### src/rtl/nw_seq_aligner.sv
// Needleman-Wunsch aligner: one PE fills the DP matrix row-major (one cell per cycle), then streams the traceback.
// Latency: FILL takes len1*len2 cycles after start; the first beat follows, then one beat per accepted cycle.
// Backpressure: tb_x/tb_y/tb_last hold while tb_valid && !tb_ready; done pulses one cycle after the last accept.
module nw_seq_aligner #(
    parameter int LENGTH      = 16,
    parameter int CWIDTH      = 2,
    parameter int SWIDTH      = 16,
    parameter int WWIDTH      = 8,
    parameter int CORD_LENGTH = 8
) (
    input  logic                       clk,
    input  logic                       reset,
    input  logic                       start,
    input  logic [LENGTH*CWIDTH-1:0]   s1,
    input  logic [LENGTH*CWIDTH-1:0]   s2,
    input  logic [CORD_LENGTH-1:0]     len1,
    input  logic [CORD_LENGTH-1:0]     len2,
    input  logic signed [WWIDTH-1:0]   w_match,
    input  logic signed [WWIDTH-1:0]   w_mismatch,
    input  logic signed [WWIDTH-1:0]   w_indel,
    output logic                       busy,
    output logic signed [SWIDTH-1:0]   score,
    output logic                       score_valid,
    output logic                       tb_valid,
    input  logic                       tb_ready,
    output logic [CORD_LENGTH-1:0]     tb_x,
    output logic [CORD_LENGTH-1:0]     tb_y,
    output logic                       tb_last,
    output logic                       done
);

    localparam int IW = (LENGTH > 1) ? $clog2(LENGTH) : 1;
    localparam logic [CORD_LENGTH-1:0] ONE     = 1;
    localparam logic [CORD_LENGTH-1:0] LEN_MAX = CORD_LENGTH'(LENGTH);

    localparam logic [1:0] DIR_TOP    = 2'b00;
    localparam logic [1:0] DIR_LEFT   = 2'b01;
    localparam logic [1:0] DIR_CORNER = 2'b10;

    typedef enum logic [1:0] {
        S_IDLE  = 2'd0,
        S_FILL  = 2'd1,
        S_TRACE = 2'd2
    } state_t;

    state_t state_q, state_d;

    // Lengths of zero act as one, anything above LENGTH is cut to LENGTH.
    function automatic logic [CORD_LENGTH-1:0] clamp_len(input logic [CORD_LENGTH-1:0] l);
        if (l == '0)
            return ONE;
        else if (l > LEN_MAX)
            return LEN_MAX;
        else
            return l;
    endfunction

    function automatic logic signed [SWIDTH-1:0] sext(input logic signed [WWIDTH-1:0] w);
        return {{(SWIDTH-WWIDTH){w[WWIDTH-1]}}, w};
    endfunction

    // Job context latched at start
    logic [LENGTH*CWIDTH-1:0]  s1_q, s2_q;
    logic [CORD_LENGTH-1:0]    l1m1_q, l2m1_q;   // clamped length minus one
    logic signed [SWIDTH-1:0]  wm_q, wx_q, wi_q;

    // Fill datapath state
    logic [CORD_LENGTH-1:0]    i_q, j_q;
    logic signed [SWIDTH-1:0]  row_q [LENGTH];   // H[i-1][*] ahead of j, H[i][*] behind j
    logic signed [SWIDTH-1:0]  diag_q;           // H[i-1][j-1]
    logic signed [SWIDTH-1:0]  left_q;           // H[i][j-1]
    logic signed [SWIDTH-1:0]  rbnd_q;           // H[i-1][-1] = i*w_indel
    logic signed [SWIDTH-1:0]  cbnd_q;           // H[-1][j]   = (j+1)*w_indel
    logic [1:0]                dir_q [LENGTH][LENGTH];

    // Result / traceback state
    logic signed [SWIDTH-1:0]  score_q;
    logic                      sv_q;
    logic [CORD_LENGTH-1:0]    x_q, y_q;
    logic                      fin_q;            // last beat accepted, done is being shown

    logic [CWIDTH-1:0]         c1, c2;
    logic signed [SWIDTH-1:0]  above, left, diag, sub;
    logic signed [SWIDTH-1:0]  cand_c, cand_t, cand_l, h_new;
    logic [1:0]                dir_new;
    logic                      last_col, last_row, last_cell;
    logic                      beat_acc;

    assign c1        = s1_q[i_q[IW-1:0]*CWIDTH +: CWIDTH];
    assign c2        = s2_q[j_q[IW-1:0]*CWIDTH +: CWIDTH];
    assign last_col  = (j_q == l2m1_q);
    assign last_row  = (i_q == l1m1_q);
    assign last_cell = (state_q == S_FILL) && last_col && last_row;
    assign beat_acc  = (state_q == S_TRACE) && !fin_q && tb_ready;

    // Cell evaluation: pick the three neighbours (boundary or stored) and select the best
    always_comb begin
        above   = (i_q == '0) ? cbnd_q : row_q[j_q[IW-1:0]];
        left    = (j_q == '0) ? (rbnd_q + wi_q) : left_q;
        diag    = (j_q == '0) ? rbnd_q : diag_q;
        sub     = (c1 == c2) ? wm_q : wx_q;
        cand_c  = diag + sub;
        cand_t  = above + wi_q;
        cand_l  = left + wi_q;
        h_new   = cand_l;
        dir_new = DIR_LEFT;
        if (cand_c >= cand_t && cand_c >= cand_l) begin
            h_new   = cand_c;
            dir_new = DIR_CORNER;
        end else if (cand_t >= cand_l) begin
            h_new   = cand_t;
            dir_new = DIR_TOP;
        end
    end

    // Next-state logic for the IDLE -> FILL -> TRACE -> IDLE sequence
    always_comb begin
        state_d = state_q;
        case (state_q)
            S_IDLE:  if (start)     state_d = S_FILL;
            S_FILL:  if (last_cell) state_d = S_TRACE;
            S_TRACE: if (fin_q)     state_d = S_IDLE;
            default:                state_d = S_IDLE;
        endcase
    end

    // State register
    always_ff @(posedge clk or posedge reset) begin
        if (reset)
            state_q <= S_IDLE;
        else
            state_q <= state_d;
    end

    // Job latch, matrix fill, score capture and traceback walk
    always_ff @(posedge clk or posedge reset) begin
        if (reset) begin
            s1_q    <= '0;
            s2_q    <= '0;
            l1m1_q  <= '0;
            l2m1_q  <= '0;
            wm_q    <= '0;
            wx_q    <= '0;
            wi_q    <= '0;
            i_q     <= '0;
            j_q     <= '0;
            diag_q  <= '0;
            left_q  <= '0;
            rbnd_q  <= '0;
            cbnd_q  <= '0;
            score_q <= '0;
            sv_q    <= 1'b0;
            x_q     <= '0;
            y_q     <= '0;
            fin_q   <= 1'b0;
            for (int k = 0; k < LENGTH; k++)
                row_q[k] <= '0;
        end else begin
            case (state_q)
                S_IDLE: begin
                    if (start) begin
                        s1_q   <= s1;
                        s2_q   <= s2;
                        l1m1_q <= clamp_len(len1) - ONE;
                        l2m1_q <= clamp_len(len2) - ONE;
                        wm_q   <= sext(w_match);
                        wx_q   <= sext(w_mismatch);
                        wi_q   <= sext(w_indel);
                        i_q    <= '0;
                        j_q    <= '0;
                        rbnd_q <= '0;
                        cbnd_q <= sext(w_indel);
                        sv_q   <= 1'b0;
                    end
                end
                S_FILL: begin
                    row_q[j_q[IW-1:0]] <= h_new;
                    left_q <= h_new;
                    diag_q <= above;
                    if (last_col) begin
                        j_q    <= '0;
                        i_q    <= i_q + ONE;
                        rbnd_q <= rbnd_q + wi_q;
                        cbnd_q <= wi_q;
                    end else begin
                        j_q    <= j_q + ONE;
                        cbnd_q <= cbnd_q + wi_q;
                    end
                    if (last_row && last_col) begin
                        score_q <= h_new;
                        sv_q    <= 1'b1;
                        y_q     <= l1m1_q;
                        x_q     <= l2m1_q;
                    end
                end
                S_TRACE: begin
                    if (fin_q) begin
                        fin_q <= 1'b0;
                    end else if (beat_acc) begin
                        if (x_q == '0 && y_q == '0) begin
                            fin_q <= 1'b1;
                        end else if (y_q == '0) begin
                            x_q <= x_q - ONE;
                        end else if (x_q == '0) begin
                            y_q <= y_q - ONE;
                        end else begin
                            case (dir_q[y_q[IW-1:0]][x_q[IW-1:0]])
                                DIR_TOP:  y_q <= y_q - ONE;
                                DIR_LEFT: x_q <= x_q - ONE;
                                default: begin
                                    x_q <= x_q - ONE;
                                    y_q <= y_q - ONE;
                                end
                            endcase
                        end
                    end
                end
                default: begin
                    fin_q <= 1'b0;
                end
            endcase
        end
    end

    // Direction store: written once per cell during FILL, only read back during TRACE
    always_ff @(posedge clk) begin
        if (state_q == S_FILL)
            dir_q[i_q[IW-1:0]][j_q[IW-1:0]] <= dir_new;
    end

    assign busy        = (state_q != S_IDLE);
    assign score       = score_q;
    assign score_valid = sv_q;
    assign tb_valid    = (state_q == S_TRACE) && !fin_q;
    assign tb_x        = x_q;
    assign tb_y        = y_q;
    assign tb_last     = tb_valid && (x_q == '0) && (y_q == '0);
    assign done        = fin_q;

endmodule
### config.mk
export PLATFORM = ihp-sg13g2
export DESIGN_NAME = nw_seq_aligner
export DESIGN_NICKNAME = d
export VERILOG_FILES = /design/src/rtl/nw_seq_aligner.sv
export SDC_FILE = /design/constraint.sdc
export NUM_CORES = 2
export LEC_CHECK = 0
export ABC_AREA = 1
export ABC_CLOCK_PERIOD_IN_PS = 12200
export CORE_ASPECT_RATIO = 1.25
export CORE_MARGIN = 22
export CORE_UTILIZATION = 30
export DETAILED_ROUTE_END_ITERATION = 8
export DONT_BUFFER_PORTS = 1
export SLEW_MARGIN = 25
export SYNTH_ARGS = -nofsm -noshare
export SYNTH_HDL_FRONTEND = slang
export SYNTH_SLANG_ARGS = --single-unit
### constraint.sdc
create_clock -name clk -period 12.2 [get_ports clk]
set_clock_uncertainty 0.15 [all_clocks]
set_input_delay 3.05 -clock clk [delete_from_list [all_inputs] [get_ports clk]]
set_output_delay 3.05 -clock clk [all_outputs]
set_load 0.02 [all_outputs]
Word-level counts from Yosys, hierarchy flattened
Memory sizes are Yosys's and may differ from the RTL's.
Index checks and enable logic that the tools add are counted.
- multiply operators: 0
- muxes and demuxes: 67
- shift-type cells: 2
- bitwise logic cells: 2
- equality and inequality tests: 18
- add/subtract/negate cells: 11
- $lt $le $gt $ge: 8
- divide/modulo/power cells: 0
- reduce and logical (&&, ||, !) cells: 31
- operator list (kind ; number):
    $bwmux W256 ; 1
    $mux W16 ; 13
    $mux W8 ; 25
    $add A16 B8 Y16 ; 4
    $bmux W16 S4 ; 1
    $demux W16 S4 ; 1
    $pmux W16 S2 ; 2
    $pmux W8 S2 ; 4
    $shiftx A32 B6 Y2 ; 2
    $ge A16 B16 Y1 ; 3
    $logic_not A8 Y1 ; 6
    $mux W32 ; 1
    $sub A8 B1 Y8 const B ; 4
    $add A16 B16 Y16 ; 1
    $add A8 B1 Y8 const B ; 2
    $eq A8 B8 Y1 ; 2
    $gt A8 B5 Y1 const B ; 2
    $ne A2 B2 Y1 const B ; 8
    $mux W2 ; 7
    $reduce_and A7 Y1 ; 2
    $ge A5 B5 Y1 const B ; 2
    $logic_and A1 B1 Y1 ; 10
    $not A4 Y5 ; 2
    $reduce_and A3 Y1 ; 3
    17 further kinds ; 31
- RAM bits: 512
- memories: 1
- ROM bits: 0
- input bits: 108
- flip-flop bits (word level): 476
- bits in latches: 0
- memory list (name ; words ; bits a word ; read ports ; clocked after Yosys merged registers in ; write ports ; RTL line ; RTL):
    dir_q ; 16 ; 32 ; 1 ; 0 ; 1 ; 74 ; logic [1:0] dir_q [LENGTH][LENGTH];

Depth between registers and ports, before layout
- word-level depth: 12
- depth in mapped cells: 50
- gate-level depth less buffers: 42

Worst setup path after synthesis
Ideal clock, no wire load.
- kind: reg2out
- start: reg y_q[1] (netlist: tb_y[1])
- end: out tb_last
- path slack: 7.412 ns
- arrival time: 1.588 ns
- cell stages (with the launch flop): 14
- data required time: 9.000 ns
- path buffers: 2
- cells stage by stage: dfrbpq_1 buf_1 nor2_1 buf_1 inv_1 nor2_1 nand2_1 nor3_1 nand2_1 nor2_1 inv_1 nor2_1 inv_1 nor2b_1
- cells in the longest elaborated chain, start to end: 2
- RTL lines (what ; RTL line ; RTL):
    from (decl) ; 79 ; logic [CORD_LENGTH-1:0] x_q, y_q;
    from (signal assigned) ; 192 ; y_q <= l1m1_q;
    from (signal assigned) ; 205 ; y_q <= y_q - ONE;
    from (signal assigned) ; 208 ; DIR_TOP: y_q <= y_q - ONE;
    $logic_not A8 Y1 ; 237 ; assign tb_last = tb_valid && (x_q == '0) && (y_q == '0);
    $logic_and A1 B1 Y1 ; 237 ;
    to (decl) ; 28 ; output logic tb_last,
Every way passes these cells.

Final worst setup path
- start: reg x_q[0] (netlist: tb_x[0])
- end: out tb_last
- cells in the longest elaborated chain, start to end: 3
- RTL lines (what ; RTL line ; RTL):
    from (decl) ; 79 ;
    from (signal assigned) ; 193 ; x_q <= l2m1_q;
    from (signal assigned) ; 203 ; x_q <= x_q - ONE;
    from (signal assigned) ; 209 ; DIR_LEFT: x_q <= x_q - ONE;
    $logic_not A8 Y1 ; 237 ;
    $logic_and A1 B1 Y1 (2 in series) ; 237 ;
Every way passes these cells.

==> metrics.md <==
| Metric | Value |
|---|---|
| CTS tree | `done` |
| First-pass GRT wire length | `about 360000 um` |
| Placed Area | `around 99000 um^2` |
| Gr usage total | `0.0824` |
| Syn. warnings | `1` |
| Outcome | `finished with violations` |
| Filler cells | `~21000` |
| Period utilization | `0.539` |
| #FFs+latches synth | `980` |
| Worst path arrival time | `3.37 ns` |
| Endpoints failing hold | `0` |
| Placed cells | `7102` |
| IO buf count | `0` |
| Max_cap viols | `0` |
| Mapped Avg Cell Area | `15.1 um^2` |
| Final WL | `about 250000 um` |
| Antenna Violating Nets Remaining | `0` |
| Worst skew pair latency | `0.41 ns` |
| Reg2reg start | `j_q[0]` |
| CORE AREA | `323000 um^2` |
| Cell Int Power | `8290 uW` |
| Hold endpoint | `dir_q[5][22]` |
| Nets | `between 7000 and 8000` |
| # H-tree levels | `5` |
| Die width | `553 um` |
| Pleak | `14.0 uW` |
| Clock share of power | `0.253` |
| Die Span Y | `680 um` |
| Most common cell in the netlist | `nand2_1` |
| Failing checks | `fanout limit` |
| Crit path buffers/inverters | `6` |
| Final Slew Violations | `0` |
| Placer Congestion | `0.498` |
| Top cell by count, worst path | `nor2_1` |
| R2R Setup Slk | `6.06 ns` |
| Post-route cell area | `107000 um^2` |
| Root buffer cell | `buf_16` |
| Num Clock Sinks | `980` |
| Pwr dens | `118 nW/um^2` |
| Reg2reg end | `dir_q[4][8]` |
| Min-delay src | `dir_q[5][22]` |
| Fmax | `~150 MHz` |
| Post-synth top cells | `1837 x nand2_1, 980 x dfrbpq_1, 766 x o21ai_1` |
| DIE AREA | `376000 um^2` |
| Drt initial violations | `3713` |
| CTS hold repair buffers | `0` |
| Sw power | `around 4200 uW` |
| Synth Flop Type | `dfrbpq_1` |
| Maximum vdd drop | `0.00966 V` |
| GRT overflow | `0` |
| CP Data Required Time | `9.00 ns` |
| Fin crit period | `between 6 and 7 ns` |
| Final Util | `0.330` |
| TNS Setup | `0 ns` |
| Final setup fails | `0` |
| Seq pwr share | `0.432` |
| Clk buf depth | `4` |
| Setup Buffers After CTS | `0` |
| Gate power share | `0.315` |
| Max_slew headroom | `0.654` |
| WHS Path Cells | `2` |
| TritonCTS buffer count | `roughly 170` |
| Antenna fix cells | `0` |
| Initial Util | `0.301` |
| Drt first pass iters | `5` |
| CP max FO | `6` |
| Kind of critical path | `flop to primary output` |
| Top cells by area, synth | `dfrbpq_1 49%, nand2_1 14%, o21ai_1 7.2%` |
| Post-DP HPWL | `~190000 um` |
| Sequential area share after synthesis | `0.494` |
| Mapped Cells | `6437` |
| Yosys cell types | `39` |
| Crit path capture type | `primary output` |
| Worst Hold Class | `flop to flop` |
| Post-CTS sizing | `0` |
| Sequential cell area | `48000 um^2` |
| Max-fanout violation count | `1` |
| Post-DR vias/cell | `between 6 and 7` |
| Post-Syn Area | `around 97000 um^2` |
| Yosys top cell by area | `dfrbpq_1` |
| CP max-delay cell | `dfrbpq_1` |
| N_taps | `0` |
| Post-synth top area share | `0.494` |
| Crit-path cells | `nor2_1, inv_1, nor2_1, nand2_1, nor2_1, inv_1, nor2_1, inv_1, nor2_1, inv_1, nor2_1, inv_1, nor2_1, inv_1, nor2b_1` |
| Pin count of the biggest net entering global routing | `17` |
| Non-filler cells, final | `about 7300` |
| Worst path max stage delay | `between 0.3 and 0.4 ns` |
| Crit start category | `flop` |
| Initial antenna violation count | `3` |
| # DRC | `0` |
| R2R cell count | `36` |
| Dpl ws | `6.05 ns` |
| WL/cell | `33.8 um` |
| Layout Area Growth over Synthesis | `9.73%` |
| Sw Share | `0.337` |
| Detailed-route via count | `~48000` |
| RSZ-0062 raised after global routing | `false` |
| Setup ws final | `5.63 ns` |
| Area of the multi-input gates | `40200 um^2` |
| Clock transition at the registers of the reported paths | `0.02 ns` |
| Vias in the first global route | `roughly 46000` |
| Layout cell share with drive strength beyond 1 | `0.0422` |
| Worst-Margin Slew | `0.866 ns` |
| Largest delay share family, worst path | `simple AND/OR/NAND/NOR gates` |
| Rows | `~170` |
| # IOs | `145` |
layer usage:
metal / vias to the layer above / routed length [um] / global-route usage
Metal2: 22841 / 129000 / 0.213
Metal1: 23212 / - / -
Metal5: - / 442 / 0.000278
Metal3: 2050 / 99000 / 0.119
Metal4: 40 / 18200 / 0.00642
layout make-up:
type | instances | share of cell area
Inverter | 334 | 0.0180
Clock inverter | 1 | 0.000102
Clock buffer | 177 | 0.0753
Sequential cell | 980 | 0.450
Tie cell | 512 | 0.0349
Multi-Input combinational cell | 4631 | 0.377
Timing Repair Buffer | 645 | 0.0439
cell usage in the layout (no fill, tap or decap), types with 191 or more instances in the layout:
cell	n
nand3_1	604
a21oi_1	277
a22oi_1	191
tiehi	512
nand2_1	1837
buf_1	645
nor2_1	277
dfrbpq_1	980
nand2b_1	218
o21ai_1	766
inv_1	315
per-stage QoR:
step,power [uW],hold WS [ns]
2_1_floorplan,10100,0.115
3_3_place_gp,9260,0.124
3_5_place_dp,9300,0.128
4_1_cts,12500,0.136
5_1_grt,13100,0.143
6_report,12500,0.135
how the worst max path moves through the flow:
stage | start | to | slack [ns] | depth (start not counted)
finish | tb_x[0] | tb_last | 5.63 | 15
global route | tb_x[0] | tb_last | 5.17 | 15
CTS | tb_x[0] | tb_last | 5.48 | 15
detailed placement | tb_x[0] | tb_last | 6.05 | 15
global placement | tb_x[0] | tb_last | 6.17 | 15
floorplan | reset | cbnd_q[0] | 0.93 | 1
flip-flops by register name, summed over array words and instances (netlist names):
| name | cells |
|---|---|
| score_valid | 1 |
| dir_q | 512 |
| wx_q | 8 |
| i_q | 8 |
| j_q | 8 |
| wm_q | 8 |
| s2_q | 32 |
| state_q | 2 |
| l1m1_q | 4 |
| score | 16 |
| tb_y | 8 |
| diag_q | 16 |
| rbnd_q | 16 |
| cbnd_q | 16 |
| wi_q | 8 |
| l2m1_q | 4 |
| row_q | 256 |
| tb_x | 8 |
| s1_q | 32 |
| left_q | 16 |
| done | 1 |
worst min-delay path: cells and delay by family (launching register included):
family | cells | cell delay, ns
compound gates | 1 | 0.04
flops | 1 | 0.17
simple gates | 1 | 0.04
logic make-up (layout without fill, tap and decap cells):
family | count (synthesis) | after routing | synth area share
flip-flops | 980 | 980 | 0.494
XOR/XNOR | 81 | 81 | 0.0121
multiplexers | 69 | 69 | 0.0129
AND/OR/NAND/NOR | 3175 | 3175 | 0.260
AO/OA/AOI/OAI | 1306 | 1306 | 0.129
other | 1 | 512 | 0.0000747
buffers and inverters | 825 | 1157 | 0.0916
power groups by stage:
| stage | clock network (uW) | logic (uW) | registers [uW] |
|---|---|---|---|
| finish | 3170 | 3950 | 5410 |
| floorplan | 0 | 4700 | 5390 |
| detailed placement | 0 | 3870 | 5430 |
| global route | 3290 | 4350 | 5440 |
| CTS | 3160 | 3880 | 5400 |
| global placement | 0 | 3840 | 5430 |
Power figures use the tool's default switching activity.
